`config.mk`:
```
export PLATFORM = asap7
export DESIGN_NAME = jmb_3x3_gauss_filter
export DESIGN_NICKNAME = d
export VERILOG_FILES = /design/src/rtl/jmb_3x3_gauss_filter.sv
export SDC_FILE = /design/constraint.sdc
export NUM_CORES = 1
export LEC_CHECK = 0
export BUFFER_PORTS_ARGS = -buffer_cell BUFx3_ASAP7_75t_R
export CAP_MARGIN = 10
export CORE_MARGIN = 3
export CORE_UTILIZATION = 35
export CORNER = TC
export CTS_CLUSTER_SIZE = 24
export DETAILED_ROUTE_END_ITERATION = 8
export SYNTH_ARGS = -nofsm -noshare
export SYNTH_HDL_FRONTEND = slang
export SYNTH_SLANG_ARGS = --single-unit
```
`constraint.sdc`:
```
# times in ps, capacitances in fF
create_clock -name clock -period 1230 [get_ports clock]
set_input_delay 369 -clock clock [delete_from_list [all_inputs] [get_ports clock]]
set_output_delay 369 -clock clock [all_outputs]
set_load 1 [all_outputs]
```
`src/rtl/jmb_3x3_gauss_filter.sv`:
```
// rtl/jmb_3x3_gauss_filter.sv - 3x3 Gaussian (1-2-1/2-4-2/1-2-1) smoother, 3-stage pipeline
// Position tracking drops windows that overlap the image border.
module jmb_3x3_gauss_filter #(
   parameter int pixel_width  = 8,
   parameter int image_width  = 512,
   parameter int image_height = 512
) (
   input  logic                   clock,
   input  logic                   reset_n,
   input  logic                   in_valid,
   input  logic                   in_sof,
   input  logic [pixel_width-1:0] w00,
   input  logic [pixel_width-1:0] w01,
   input  logic [pixel_width-1:0] w02,
   input  logic [pixel_width-1:0] w10,
   input  logic [pixel_width-1:0] w11,
   input  logic [pixel_width-1:0] w12,
   input  logic [pixel_width-1:0] w20,
   input  logic [pixel_width-1:0] w21,
   input  logic [pixel_width-1:0] w22,
   output logic [pixel_width-1:0] out_data,
   output logic                   out_valid,
   output logic                   out_eof,
   output logic                   frame_err
);

   localparam int cw  = $clog2(image_width);
   localparam int rw  = $clog2(image_height);
   localparam int rsw = pixel_width + 2;
   localparam int ssw = pixel_width + 5;

   localparam logic [cw-1:0] col_last = cw'(image_width - 1);
   localparam logic [rw-1:0] row_last = rw'(image_height - 1);
   localparam logic [cw-1:0] col_two  = cw'(2);
   localparam logic [rw-1:0] row_two  = rw'(2);

   function automatic logic [rsw-1:0] row_sum(input logic [pixel_width-1:0] a,
                                              input logic [pixel_width-1:0] b,
                                              input logic [pixel_width-1:0] c);
      return {2'b00, a} + {1'b0, b, 1'b0} + {2'b00, c};
   endfunction

   logic [cw-1:0]          col_q, col_d;
   logic [rw-1:0]          row_q, row_d;
   logic [cw-1:0]          beat_col;
   logic [rw-1:0]          beat_row;
   logic                   interior;
   logic                   last_beat;
   logic                   frame_err_q, frame_err_d;

   logic [rsw-1:0]         r0_q, r0_d, r1_q, r1_d, r2_q, r2_d;
   logic                   v1_q, v1_d, eof1_q, eof1_d;
   logic [ssw-1:0]         s_q, s_d;
   logic                   v2_q, v2_d, eof2_q, eof2_d;
   logic [pixel_width-1:0] out_data_q, out_data_d;
   logic                   out_valid_q, out_valid_d;
   logic                   out_eof_q, out_eof_d;

   // A start-of-frame beat is forced to (0,0) regardless of where the counters were.
   always_comb begin
      beat_col  = in_sof ? '0 : col_q;
      beat_row  = in_sof ? '0 : row_q;
      interior  = in_valid && (beat_row >= row_two) && (beat_col >= col_two);
      last_beat = (beat_row == row_last) && (beat_col == col_last);
   end

   always_comb begin
      col_d       = col_q;
      row_d       = row_q;
      frame_err_d = in_valid && in_sof && ((col_q != '0) || (row_q != '0));
      if (in_valid) begin
         if (beat_col == col_last) begin
            col_d = '0;
            row_d = (beat_row == row_last) ? '0 : beat_row + rw'(1);
         end else begin
            col_d = beat_col + cw'(1);
            row_d = beat_row;
         end
      end
   end

   always_comb begin
      r0_d   = row_sum(w00, w01, w02);
      r1_d   = row_sum(w10, w11, w12);
      r2_d   = row_sum(w20, w21, w22);
      v1_d   = interior;
      eof1_d = interior && last_beat;
   end

   // The +8 bias turns the later truncation into round-half-up of sum/16.
   always_comb begin
      s_d    = {3'b000, r0_q} + {2'b00, r1_q, 1'b0} + {3'b000, r2_q} + ssw'(8);
      v2_d   = v1_q;
      eof2_d = eof1_q;
   end

   always_comb begin
      out_valid_d = v2_q;
      out_eof_d   = v2_q && eof2_q;
      out_data_d  = v2_q ? s_q[pixel_width+3:4] : out_data_q;
   end

   always_ff @(posedge clock or negedge reset_n) begin
      if (!reset_n) begin
         col_q       <= '0;
         row_q       <= '0;
         frame_err_q <= 1'b0;
         r0_q        <= '0;
         r1_q        <= '0;
         r2_q        <= '0;
         v1_q        <= 1'b0;
         eof1_q      <= 1'b0;
         s_q         <= '0;
         v2_q        <= 1'b0;
         eof2_q      <= 1'b0;
         out_data_q  <= '0;
         out_valid_q <= 1'b0;
         out_eof_q   <= 1'b0;
      end else begin
         col_q       <= col_d;
         row_q       <= row_d;
         frame_err_q <= frame_err_d;
         r0_q        <= r0_d;
         r1_q        <= r1_d;
         r2_q        <= r2_d;
         v1_q        <= v1_d;
         eof1_q      <= eof1_d;
         s_q         <= s_d;
         v2_q        <= v2_d;
         eof2_q      <= eof2_d;
         out_data_q  <= out_data_d;
         out_valid_q <= out_valid_d;
         out_eof_q   <= out_eof_d;
      end
   end

   // Top bit is always zero and the low nibble is the rounded-away fraction.
   logic unused_s_bits;
   assign unused_s_bits = ^{s_q[ssw-1], s_q[3:0]};

   assign out_data  = out_data_q;
   assign out_valid = out_valid_q;
   assign out_eof   = out_eof_q;
   assign frame_err = frame_err_q;

endmodule
```
## Word level (Yosys, flattened, before mapping)

Index checks and enable logic that the tools add are counted.

- $add $sub $neg: 11
- Order comparisons: 2
- Equality and inequality tests: 2
- Multiplexer cells: 5
- Reduce and logical (&&, ||, !) cells: 10

Operators with widths:

| kind | count |
|---|---|
| $mux 9 | 5 |
| $add 10x8->10 | 3 |
| $add 8x9->10 | 3 |
| $add 9x1->9 const B | 2 |
| $eq 9x9->1 const B | 2 |
| $ge 9x2->1 const B | 2 |
| $reduce_bool 9->1 | 2 |
| $add 10x11->12 | 1 |
| $add 12x10->12 | 1 |
| $add 12x4->12 const B | 1 |
| $logic_and 1x1->1 | 7 |
| $logic_or 1x1->1 | 1 |

- Flip-flop bits (word level): 75
- Input bits: 76
- Output and inout bits: 11
- Logic and storage cells: 44

## Depth between registers and ports, before layout

Gate-level depths: netlist of the first run.

- Depth in word-level cells: 5
- Depth in mapped cells: 13
- Gate-level depth less buffers: 13

## Worst setup path before layout of the first run

No wires, ideal clock.

- Kind: in2reg
- Start point: input port w11[0]
- End point: register r1_q[8]
- Library setup time: 18.8 ps
- Data arrival time: 723.3 ps
- Required time: 1,211.2 ps
- Slack: 487.9 ps
- Cell stages on the path: 13
- Buffers on the path: 0
- Path through: INVx1 -> FAx1 -> AND3x1 -> INVx1 -> MAJx2 -> MAJx2 -> FAx1 -> INVx1 -> FAx1 -> INVx1 -> MAJx2 -> MAJx2 -> XNOR2x2

- Word-level cells in the longest chain between the ends: 2

RTL lines:

| element | RTL line | text |
|---|---|---|
| from (decl) | 16 | `input logic [pixel_width-1:0] w11,` |
| $add 8x9->10 | 40 | `return {2'b00, a} + {1'b0, b, 1'b0} + {2'b00, c};` |
| $add 10x8->10 | 40 |  |
| net r1_d[8] | 51 | `logic [rsw-1:0] r0_q, r0_d, r1_q, r1_d, r2_q, r2_d;` |
| to (signal assigned) | 124 | `r1_q <= r1_d;` |
| to (decl) | 51 |  |

The timed path passes the listed nets, and every way through them passes these cells.
A chain may end at the register's enable or synchronous reset.

## Worst setup path after layout of the first run

Ends and elaborated chain as after synthesis.

==> reports/results.tsv, run 1 <==
stage	metric	value	unit
status	status	finished clean	
logic_synthesis	syn_area	66.7	um2
setup_path	setup.worst_path.end_class	flop	
grt	grt_use_m3	6.68	%
setup_path	worstSetupPathType	in2reg	
detailed_routing	drtIter0Drc	84	
setup_path	cp-start-kind	primary input	
grt	busiest_layer	M2	
logic_synthesis	ys_warn_count	1	
logic_synthesis	synth_seq_area_share	40.4	%
logic_synthesis	syn_area_per_cell	0.150	um2
grt	grt_pass1_wl	1.93	mm
sta	finalCritPeriodShare	58.1	%
cells_and_area	n_antenna_cell	0	
grt	grt_use_m4	3.76	%
cells_and_area	drive_gt1_share	36.8	%
clock_tree	numClockSinks	71	
detailed_routing	totalWireLength	1.18	mm
pwr	ir_drop	1.96	mV
clock_tree	root_buffer	BUFx4	
detailed_routing	drc_errors	0	
setup_path	arrival	761	ps
die	num_rows	50	
min_path	min_path_type	reg2reg	
die	dieHeight	19.8	um
cells_and_area	nets	723	
detailed_routing	route.m4.wl	218	um
detailed_routing	first_pass_iters	4	
die	ios	87	
detailed_routing	routed_via_density	5.78	
detailed_routing	drt.antenna.violating_nets	0	
sta	rsz0062_at_grt	no	
clock_tree	clk_pin_slew	22	ps
setup_path	crit_fanout	2	
sta	tns	0	ps
setup_path	cp_data_required_time	1276	ps
sta	hold_viol	0	
sta	skew	4.69	ps
sta	max_slew.worst_pin.slew	223	ps
pwr	power	0.000449	W
clock_tree	cts_tree	done	
grt	grt_pass1_vias	4058	
logic_synthesis	async_flop_share	100	%
grt	grt_usage	3.83	%
sta	fin_crit	715	ps
grt	grtUsagem2	6.71	%
clock_tree	htreeDepth	3	
run	maxCapViolCount	0	
detailed_routing	routedWlPerCell	1.66	um
pwr	leakage	51.0	nW
die	die_area	392	um2
sta	fmax	1400	MHz
placed_design	port-buffer-count	86	
die	start_util	35.9	%
clock_tree	cts_max_path_buffers	2	
sta	finalSetupViolations	0	
grt	grt_max_degree	72	
detailed_routing	drt-m2-wl	388	um
clock_tree	insertion_delay	64	ps
die	core	186	um2
grt	grt.overflow.total	0	
detailed_routing	m3_length	498	um
placed_design	dp_hpwl	1.02	mm
clock_tree	cts-hold-fix-buffers	0	
cells_and_area	fillCellCount	926	
detailed_routing	vias	4110	
clock_tree	cts_resized	0	
logic_synthesis	synth.distinct_cells	34	
clock_tree	postCtsSetupBuffers	0	
pwr	power_density	5510	nW/um2
logic_synthesis	synth.ff_latch_count	71	
sta	slew_viol_final	0	
cells_and_area	syn_to_final_growth	22.3	%
logic_synthesis	ys.flop_type	DFFASRHQNx1	
die	die_w	19.8	um
sta	max_slew_margin	30.3	%
placed_design	gp_congestion	0.537	
logic_synthesis	netlist_instances	444	
clock_tree	cts_buffers	9	
[worst max-delay path, stage by stage]
cell	delay [ps]
BUFx3	14
INVx1	13
FAx1	62
AND3x1	42
INVx1	13
MAJx2	29
MAJx2	30
FAx1	24
INVx1	24
FAx1	34
INVx1	19
MAJx2	31
MAJx2	29
XNOR2x2	28
[cells in the final DEF, fill, tap and decap left out, types with 8 or more instances in the layout]
cell type and count:
OA21x2 18, NOR2x1 9, OR3x1 12, FAx1 41, MAJx2 27, OAI21x1 8, DFFASRHQNx1 71, AND2x2 10
BUFx3 86, TIEHIx1 71, BUFx4 9, INVx1 101, XOR2x2 16, AND3x1 11, NAND2x1 19, AO21x1 18
XNOR2x2 37
[cell families (layout without fill, tap and decap cells)]
group | count (synthesis) | in the layout | synth area share [%]
adders and majority gates | 68 | 68 | 17.9
xor gates and xnor gates | 53 | 53 | 12.7
and+or+nand+nor | 83 | 83 | 11.5
buffers and inverters | 106 | 203 | 7.17
other | 1 | 71 | 0.0656
DFF | 71 | 71 | 40.4
AOI/OAI and AO/OA | 62 | 62 | 10.3
[where the power goes]
group	internal, W	leakage, nW	switching, W	total [W]
clock network	0.0000241	2.15	0.0000231	0.0000472
logic	0.000168	36.9	0.000129	0.000296
registers	0.0000926	12.0	0.0000133	0.000106
total	0.000284	51.0	0.000165	0.000449
[per-layer routing]
layer / share of wire (%) / up-vias
M3: 42 / 179
M5: 6.4 / 0
M1: - / 1563
M2: 33 / 2313
M6: 0 / 0
M7: 0 / -
M4: 18 / 55
[cells in the mapped netlist, types with 2 or more instances]
library cell / number / area, um2
BUFx2: 5 / 0.365
XOR2x2: 16 / 2.57
XNOR2x2: 37 / 5.93
AND4x1: 6 / 0.612
FAx1: 41 / 8.37
OR5x1: 2 / 0.233
OA21x2: 18 / 1.84
AND3x1: 11 / 0.962
INVx1: 101 / 4.42
AOI21x1: 5 / 0.583
OR2x2: 6 / 0.525
AO211x2: 2 / 0.467
AND5x1: 3 / 0.350
OR3x1: 12 / 1.05
NAND2x1: 19 / 1.66
OAI22x1: 2 / 0.292
DFFASRHQNx1: 71 / 26.9
AO221x1: 2 / 0.292
MAJx2: 27 / 3.54
AO21x1: 18 / 1.57
AND2x2: 10 / 0.875
OAI21x1: 8 / 0.933
OA211x2: 3 / 0.350
NOR2x1: 9 / 0.787
[worst paths after layout]
path	start	endpoint	slack, ps	depth (start not counted)
max	w11[0]	r1_q[8]	515	14
min	eof1_q	eof2_q	46	1
max reg2reg	r1_q[3]	s_q[11]	754	10
min reg2reg	eof1_q	eof2_q	46	1
max in group asynchronous	reset_n	s_q[11]	839	1
min in group asynchronous	reset_n	col_q[8]	336	1
[registers in the layout, indices dropped and copies added, names as in the netlist, 8 cells and up]
signal	flops
r0_q	10
r2_q	10
col_q	9
r1_q	10
row_q	9
s_q	8
out_data	8
[metrics by stage]
step	hold WS, ps	setup slack [ps]	cell area, um2	util (%)	cells
after global placement	46.7	452	79.8	42.9	695
after CTS	46.6	513	81.6	43.9	711
final	46.4	515	81.6	43.9	711
after floorplan	46.6	488	69.7	-	514
after detailed placement	47.2	446	79.8	42.9	695
after global routing	48.8	500	81.6	43.9	711
[cell type report]
cell class / count / area [um2] / share of cell area (%)
timing repair buffer: 86 / 7.52 / 9.22
sequential: 71 / 26.9 / 33.0
tap: 100 / 2.92 / 3.57
multi-input combinational: 266 / 34.9 / 42.8
clock buffer: 14 / 1.62 / 1.98
clock inverter: 2 / 0.146 / 0.179
inverter: 101 / 4.42 / 5.42
tie: 71 / 3.11 / 3.81
Note: power is estimated with default switching activity, not from simulation.
==> run 2, diff against run 1 <==
==> constraint.sdc (replaced) <==
# times in ps, capacitances in fF
create_clock -name clock -period 680 [get_ports clock]
set_input_delay 204 -clock clock [delete_from_list [all_inputs] [get_ports clock]]
set_output_delay 204 -clock clock [all_outputs]
set_load 1 [all_outputs]
==> run 2 against run 1 <==
  * Non-clock buffer count stayed put
  * First-iteration DRC count is 14% lower
  * Worst hold slack improved by 0.13 ps
  * Sequential power is 80% higher
  * Power increased by 82%
  * Critical endpoint unchanged
  * Highest routed layer unchanged
==> reports/results.tsv, run 2 (synthesis gave the netlist of run 1 again) <==
stage	metric	value	unit
sta	max_slew_margin	24.3	%
pwr	leakage	51.3	nW
detailed_routing	routed_via_density	5.73	
detailed_routing	drt.antenna.violating_nets	0	
cells_and_area	drive_gt1_share	36.8	%
cells_and_area	mostFrequentLayoutCell	INVx1	
sta	fmax	1820	MHz
die	ios	87	
detailed_routing	drt-m2-wl	377	um
setup_path	critPathBufInv	5	
clock_tree	numClockSinks	71	
setup_path	r2r_setup_slack	204	ps
die	core	186	um2
sta	fin_crit	549	ps
grt	grt_usage	3.86	%
clock_tree	clk_pin_slew	23	ps
clock_tree	root_buffer	BUFx4	
setup_path	setup.worst_path.end_class	flop	
setup_path	cpPeakStageDelay	62	ps
sta	max_slew.worst_pin.slew	242	ps
die	dieHeight	19.8	um
setup_path	cp-start-kind	primary input	
die	die_w	19.8	um
min_path	min_from	eof1_q	
setup_path	cp_data_required_time	726	ps
cells_and_area	final_area	81.7	um2
sta	slew_viol_final	0	
clock_tree	cts_buffers	9	
detailed_routing	routed.top_layer	M5	
cells_and_area	final_cell_mix	INVx1 (101), BUFx3 (86), DFFASRHQNx1 (71), TIEHIx1 (71), FAx1 (41)	
placed_design	placed_cell_area	79.8	um2
die	num_rows	50	
setup_path	cp_top_family	adder cells	
cells_and_area	syn_to_final_growth	22.5	%
setup_path	reg2reg_to	s_q[11]	
setup_path	slowest_stage	FAx1	
pwr	seqPwrFrac	23.4	%
pwr	switching_share	36.8	%
setup_path	crit_start	w11[0]	
detailed_routing	routedWlPerCell	1.66	um
sta	rsz0062_at_grt	no	
placed_design	port-buffer-count	86	
clock_tree	cts_resized	0	
detailed_routing	totalWireLength	1.18	mm
cells_and_area	fillCellCount	935	
detailed_routing	drtIter0Drc	72	
setup_path	reg2reg_from	r1_q[3]	
setup_path	arrival	595	ps
cells_and_area	largestRegisters	r0_q x10, r1_q x10, r2_q x10	
sta	fin_ws	131	ps
status	status	finished clean	
clock_tree	postCtsSetupBuffers	0	
run	maxCapViolCount	0	
pwr	ir_drop	3.90	mV
grt	grt.overflow.total	0	
cells_and_area	nets	723	
grt	grt_max_degree	72	
sta	skew	4.23	ps
placed_design	dp_hpwl	1.02	mm
die	die_area	392	um2
pwr	power.internal	0.000516	W
setup_path	cp_cell_sequence	BUFx3, INVx1, FAx1, AND3x1, INVx1, MAJx2, MAJx2, FAx1, INVx1, FAx1, INVx1, MAJx2, MAJx2, XNOR2x2	
die	start_util	35.9	%
setup_path	reg2regPathDepth	10	
sta	finalCritPeriodShare	80.7	%
setup_path	worstSetupPathType	in2reg	
clock_tree	cts_tree	done	
pwr	power	0.000816	W
min_path	hold_depth	1	
grt	grt_pass1_vias	4044	
detailed_routing	route.m4.wl	217	um
clock_tree	cts-hold-fix-buffers	0	
setup_path	crit_fanout	2	
sta	tns	0	ps
pwr	power_density	9990	nW/um2
clock_tree	cts_max_path_buffers	2	
cells_and_area	final_core_util	43.9	%
detailed_routing	vias	4077	
grt	grt_pass1_wl	1.95	mm
sta	hold_viol	0	
sta	finalSetupViolations	0	
pwr	comb_power_share	65.6	%
placed_design	place_ws	61.4	ps
detailed_routing	m3_length	509	um
placed_design	gp_congestion	0.537	
min_path	min_path_type	reg2reg	
pwr	switchingPower	0.000300	W
detailed_routing	first_pass_iters	2	
cells_and_area	n_antenna_cell	0	
pwr	power.share.clock	11.0	%
clock_tree	htreeDepth	3	
detailed_routing	drc_errors	0	
min_path	hold_path_end	eof2_q	
clock_tree	insertion_delay	64	ps
run 2: changes by cell type in the layout (fill, tap and decap cells not counted):
cell    change
BUFx10      +2
BUFx8       -2
INVx4       +3
BUFx2       -1
INVx3       -2
run 2: power groups by stage:
stage / Combinational [W] / Sequential, W / Clock, W
after floorplan: 0.000486 / 0.000192 / 0
after global placement: 0.000535 / 0.000195 / 0
after detailed placement: 0.000541 / 0.000195 / 0
after CTS: 0.000541 / 0.000192 / 0.0000917
after global routing: 0.000565 / 0.000194 / 0.0000956
final: 0.000535 / 0.000191 / 0.0000895
run 2: worst register-to-register path: stages (launching register included):
cell and delay, ps:
DFFASRHQNx1 67, FAx1 128, INVx1 40, XNOR2x2 50
FAx1 34, INVx1 18, AND4x1 22, OR3x1 31
OA21x2 28, AOI22x1 17, XNOR2x2 25
run 2: area by class of cell:
class / count / area (um2) / area share [%]
clock buffer: 13 / 1.60 / 1.96
tie: 71 / 3.11 / 3.80
multi-input combinational: 266 / 34.9 / 42.8
timing repair buffer: 86 / 7.52 / 9.21
tap: 100 / 2.92 / 3.57
sequential: 71 / 26.9 / 33.0
inverter: 101 / 4.42 / 5.41
clock inverter: 3 / 0.262 / 0.321
run 2: worst max-delay path by stage:
stage | to | slack, ps | cells after the start
floorplan | r1_q[8] | 103 | 13
global placement | r1_q[8] | 67 | 14
detailed placement | r1_q[8] | 61 | 14
CTS | r1_q[8] | 130 | 14
global route | r1_q[8] | 118 | 14
finish | r1_q[8] | 131 | 14
run 2: stage by stage:
step           instances  hold slack [ps]
3_5_place_dp         695             47.2
6_report             711             46.5
2_1_floorplan        514             46.6
3_3_place_gp         695             46.7
5_1_grt              711             48.6
4_1_cts              711             46.4
run 2: per-layer routing:
metal	global-route usage (%)	vias to the layer above
M1	-	1564
M2	6.86	2290
M3	6.73	178
M4	3.71	45
M5	1.97	0
M6	0	0
M7	0	-
==> run 3, diff against run 2 <==
==> constraint.sdc (replaced) <==
# times in ps, capacitances in fF
create_clock -name clock -period 570 [get_ports clock]
set_input_delay 171 -clock clock [delete_from_list [all_inputs] [get_ports clock]]
set_output_delay 171 -clock clock [all_outputs]
set_load 1 [all_outputs]
==> run 3 against run 2 <==
  * Wire length up 2.0%
  * Critical path type unchanged
  * Global-route usage is 0.060 points lower
  * Clock skew increased by 0.27 ps
  * Highest routed layer unchanged
  * Flip-flop and latch count stayed put
==> reports/results.tsv, run 3 (synthesis gave the netlist of run 1 again) <==
stage	metric	value	unit
die	die_w	19.8	um
setup_path	cp_cell_sequence	BUFx3, INVx1, FAx1, AND3x1, INVx1, MAJx2, MAJx2, FAx1, INVx1, FAx1, INVx1, MAJx2, MAJx2, XNOR2x2	
setup_path	crit_fanout	2	
setup_path	reg2regPathDepth	10	
cells_and_area	syn_to_final_growth	22.8	%
detailed_routing	routed_via_density	5.59	
cells_and_area	final_cell_mix	INVx1 (101), BUFx3 (88), DFFASRHQNx1 (71), TIEHIx1 (71), FAx1 (41)	
status	status	finished clean	
min_path	min_path_type	reg2reg	
clock_tree	cts_tree	done	
pwr	power	0.000976	W
pwr	power_density	11900	nW/um2
setup_path	arrival	556	ps
clock_tree	htreeDepth	3	
die	start_util	35.9	%
grt	grt_max_degree	72	
cells_and_area	drive_gt1_share	37.0	%
sta	finalCritPeriodShare	89.5	%
grt	grt_usage	3.80	%
clock_tree	cts_buffers	9	
placed_design	place_ws	-5.88	ps
detailed_routing	routedWlPerCell	1.68	um
die	ios	87	
placed_design	placed_cells	697	
clock_tree	numClockSinks	71	
clock_tree	cts-hold-fix-buffers	0	
cells_and_area	multiInputGateArea	34.9	um2
cells_and_area	area.sequential	26.9	um2
grt	grt.overflow.total	0	
run	maxCapViolCount	0	
clock_tree	clk_pin_slew	23	ps
clock_tree	postCtsSetupBuffers	0	
detailed_routing	drt.antenna.violating_nets	0	
placed_design	placed_cell_area	80.0	um2
setup_path	setup.worst_path.end_class	flop	
min_path	hold_depth	1	
die	die_area	392	um2
sta	max_slew_margin	28.6	%
cells_and_area	fillCellCount	919	
detailed_routing	drtIter0Drc	88	
cells_and_area	n_antenna_cell	0	
cells_and_area	final_area	81.9	um2
clock_tree	insertion_delay	63	ps
sta	rsz0062_at_grt	no	
grt	grt_pass1_wl	1.92	mm
detailed_routing	drt-m2-wl	384	um
sta	fmax	1960	MHz
sta	hold_viol	0	
die	dieHeight	19.8	um
setup_path	worstSetupPathType	in2reg	
clock_tree	root_buffer	BUFx4	
sta	fin_crit	510	ps
clock_tree	cts_max_path_buffers	2	
placed_design	gp_congestion	0.537	
clock_tree	cts_resized	0	
setup_path	cpPeakStageDelay	60	ps
detailed_routing	drc_errors	0	
sta	skew	4.50	ps
setup_path	slowest_stage	FAx1	
die	core	186	um2
detailed_routing	m3_length	525	um
setup_path	cp_data_required_time	615	ps
pwr	ir_drop	4.23	mV
sta	fin_ws	59.9	ps
cells_and_area	fin_cells	713	
pwr	leakage	51.5	nW
sta	max_slew.worst_pin.slew	228	ps
cells_and_area	nets	725	
cells_and_area	final_core_util	44.0	%
detailed_routing	vias	3984	
placed_design	dp_hpwl	1.03	mm
sta	slew_viol_final	0	
cells_and_area	largestRegisters	r0_q x10, r1_q x10, r2_q x10	
detailed_routing	route.m4.wl	215	um
cells_and_area	mostFrequentLayoutCell	INVx1	
grt	grt_pass1_vias	3987	
sta	finalSetupViolations	0	
setup_path	cp-start-kind	primary input	
detailed_routing	totalWireLength	1.20	mm
detailed_routing	first_pass_iters	3	
placed_design	port-buffer-count	86	
die	num_rows	50	
[run 3: path summary, 6_finish.rpt]
check	from	to	slack, ps
setup / recovery	w11[0]	r1_q[8]	60
hold / removal	eof1_q	eof2_q	46
setup reg to reg	r1_q[3]	s_q[11]	96
hold reg to reg	eof1_q	eof2_q	46
max in group asynchronous	reset_n	out_data[4]	374
min in group asynchronous	reset_n	r2_q[2]	140
[run 3: through the flow]
| step | setup TNS (ps) | hold WS (ps) |
|---|---|---|
| CTS | 0 | 46.1 |
| finish | 0 | 46.0 |
| global placement | -2.89 | 46.7 |
| detailed placement | -5.88 | 47.1 |
| global route | 0 | 47.5 |
| floorplan | 0 | 46.6 |
[run 3: critical path, delay by kind of cell]
| kind | cells | cell delay, ps |
|---|---|---|
| xor gates and xnor gates | 1 | 28 |
| adders and majority gates | 7 | 233 |
| buffers and inverters | 5 | 81 |
| and+or+nand+nor | 1 | 40 |
[run 3: layout make-up]
type | instances | share of cell area (%)
clock buffers | 13 | 1.96
flip-flops and latches | 71 | 32.9
clock inverters | 3 | 0.321
well taps | 100 | 3.56
repair buffers | 88 | 9.41
inverters | 101 | 5.40
multi-input cells | 266 | 42.7
tie cells | 71 | 3.79
[run 3: metal layers]
metal  vias to the layer above  GRT usage (%)  part of all wire [%]
M6                           0              0                     0
M1                        1568              -                     -
M4                          45           3.51                    18
M7                           -              0                     0
M5                           0           1.92                   6.3
M3                         171           6.59                    44
M2                        2200           6.94                    32
[run 3: report_power, final]
group          internal, W  switching (W)  total, W
sequential        0.000200      0.0000283  0.000228
combinational     0.000363       0.000278  0.000640
clock            0.0000546      0.0000526  0.000107
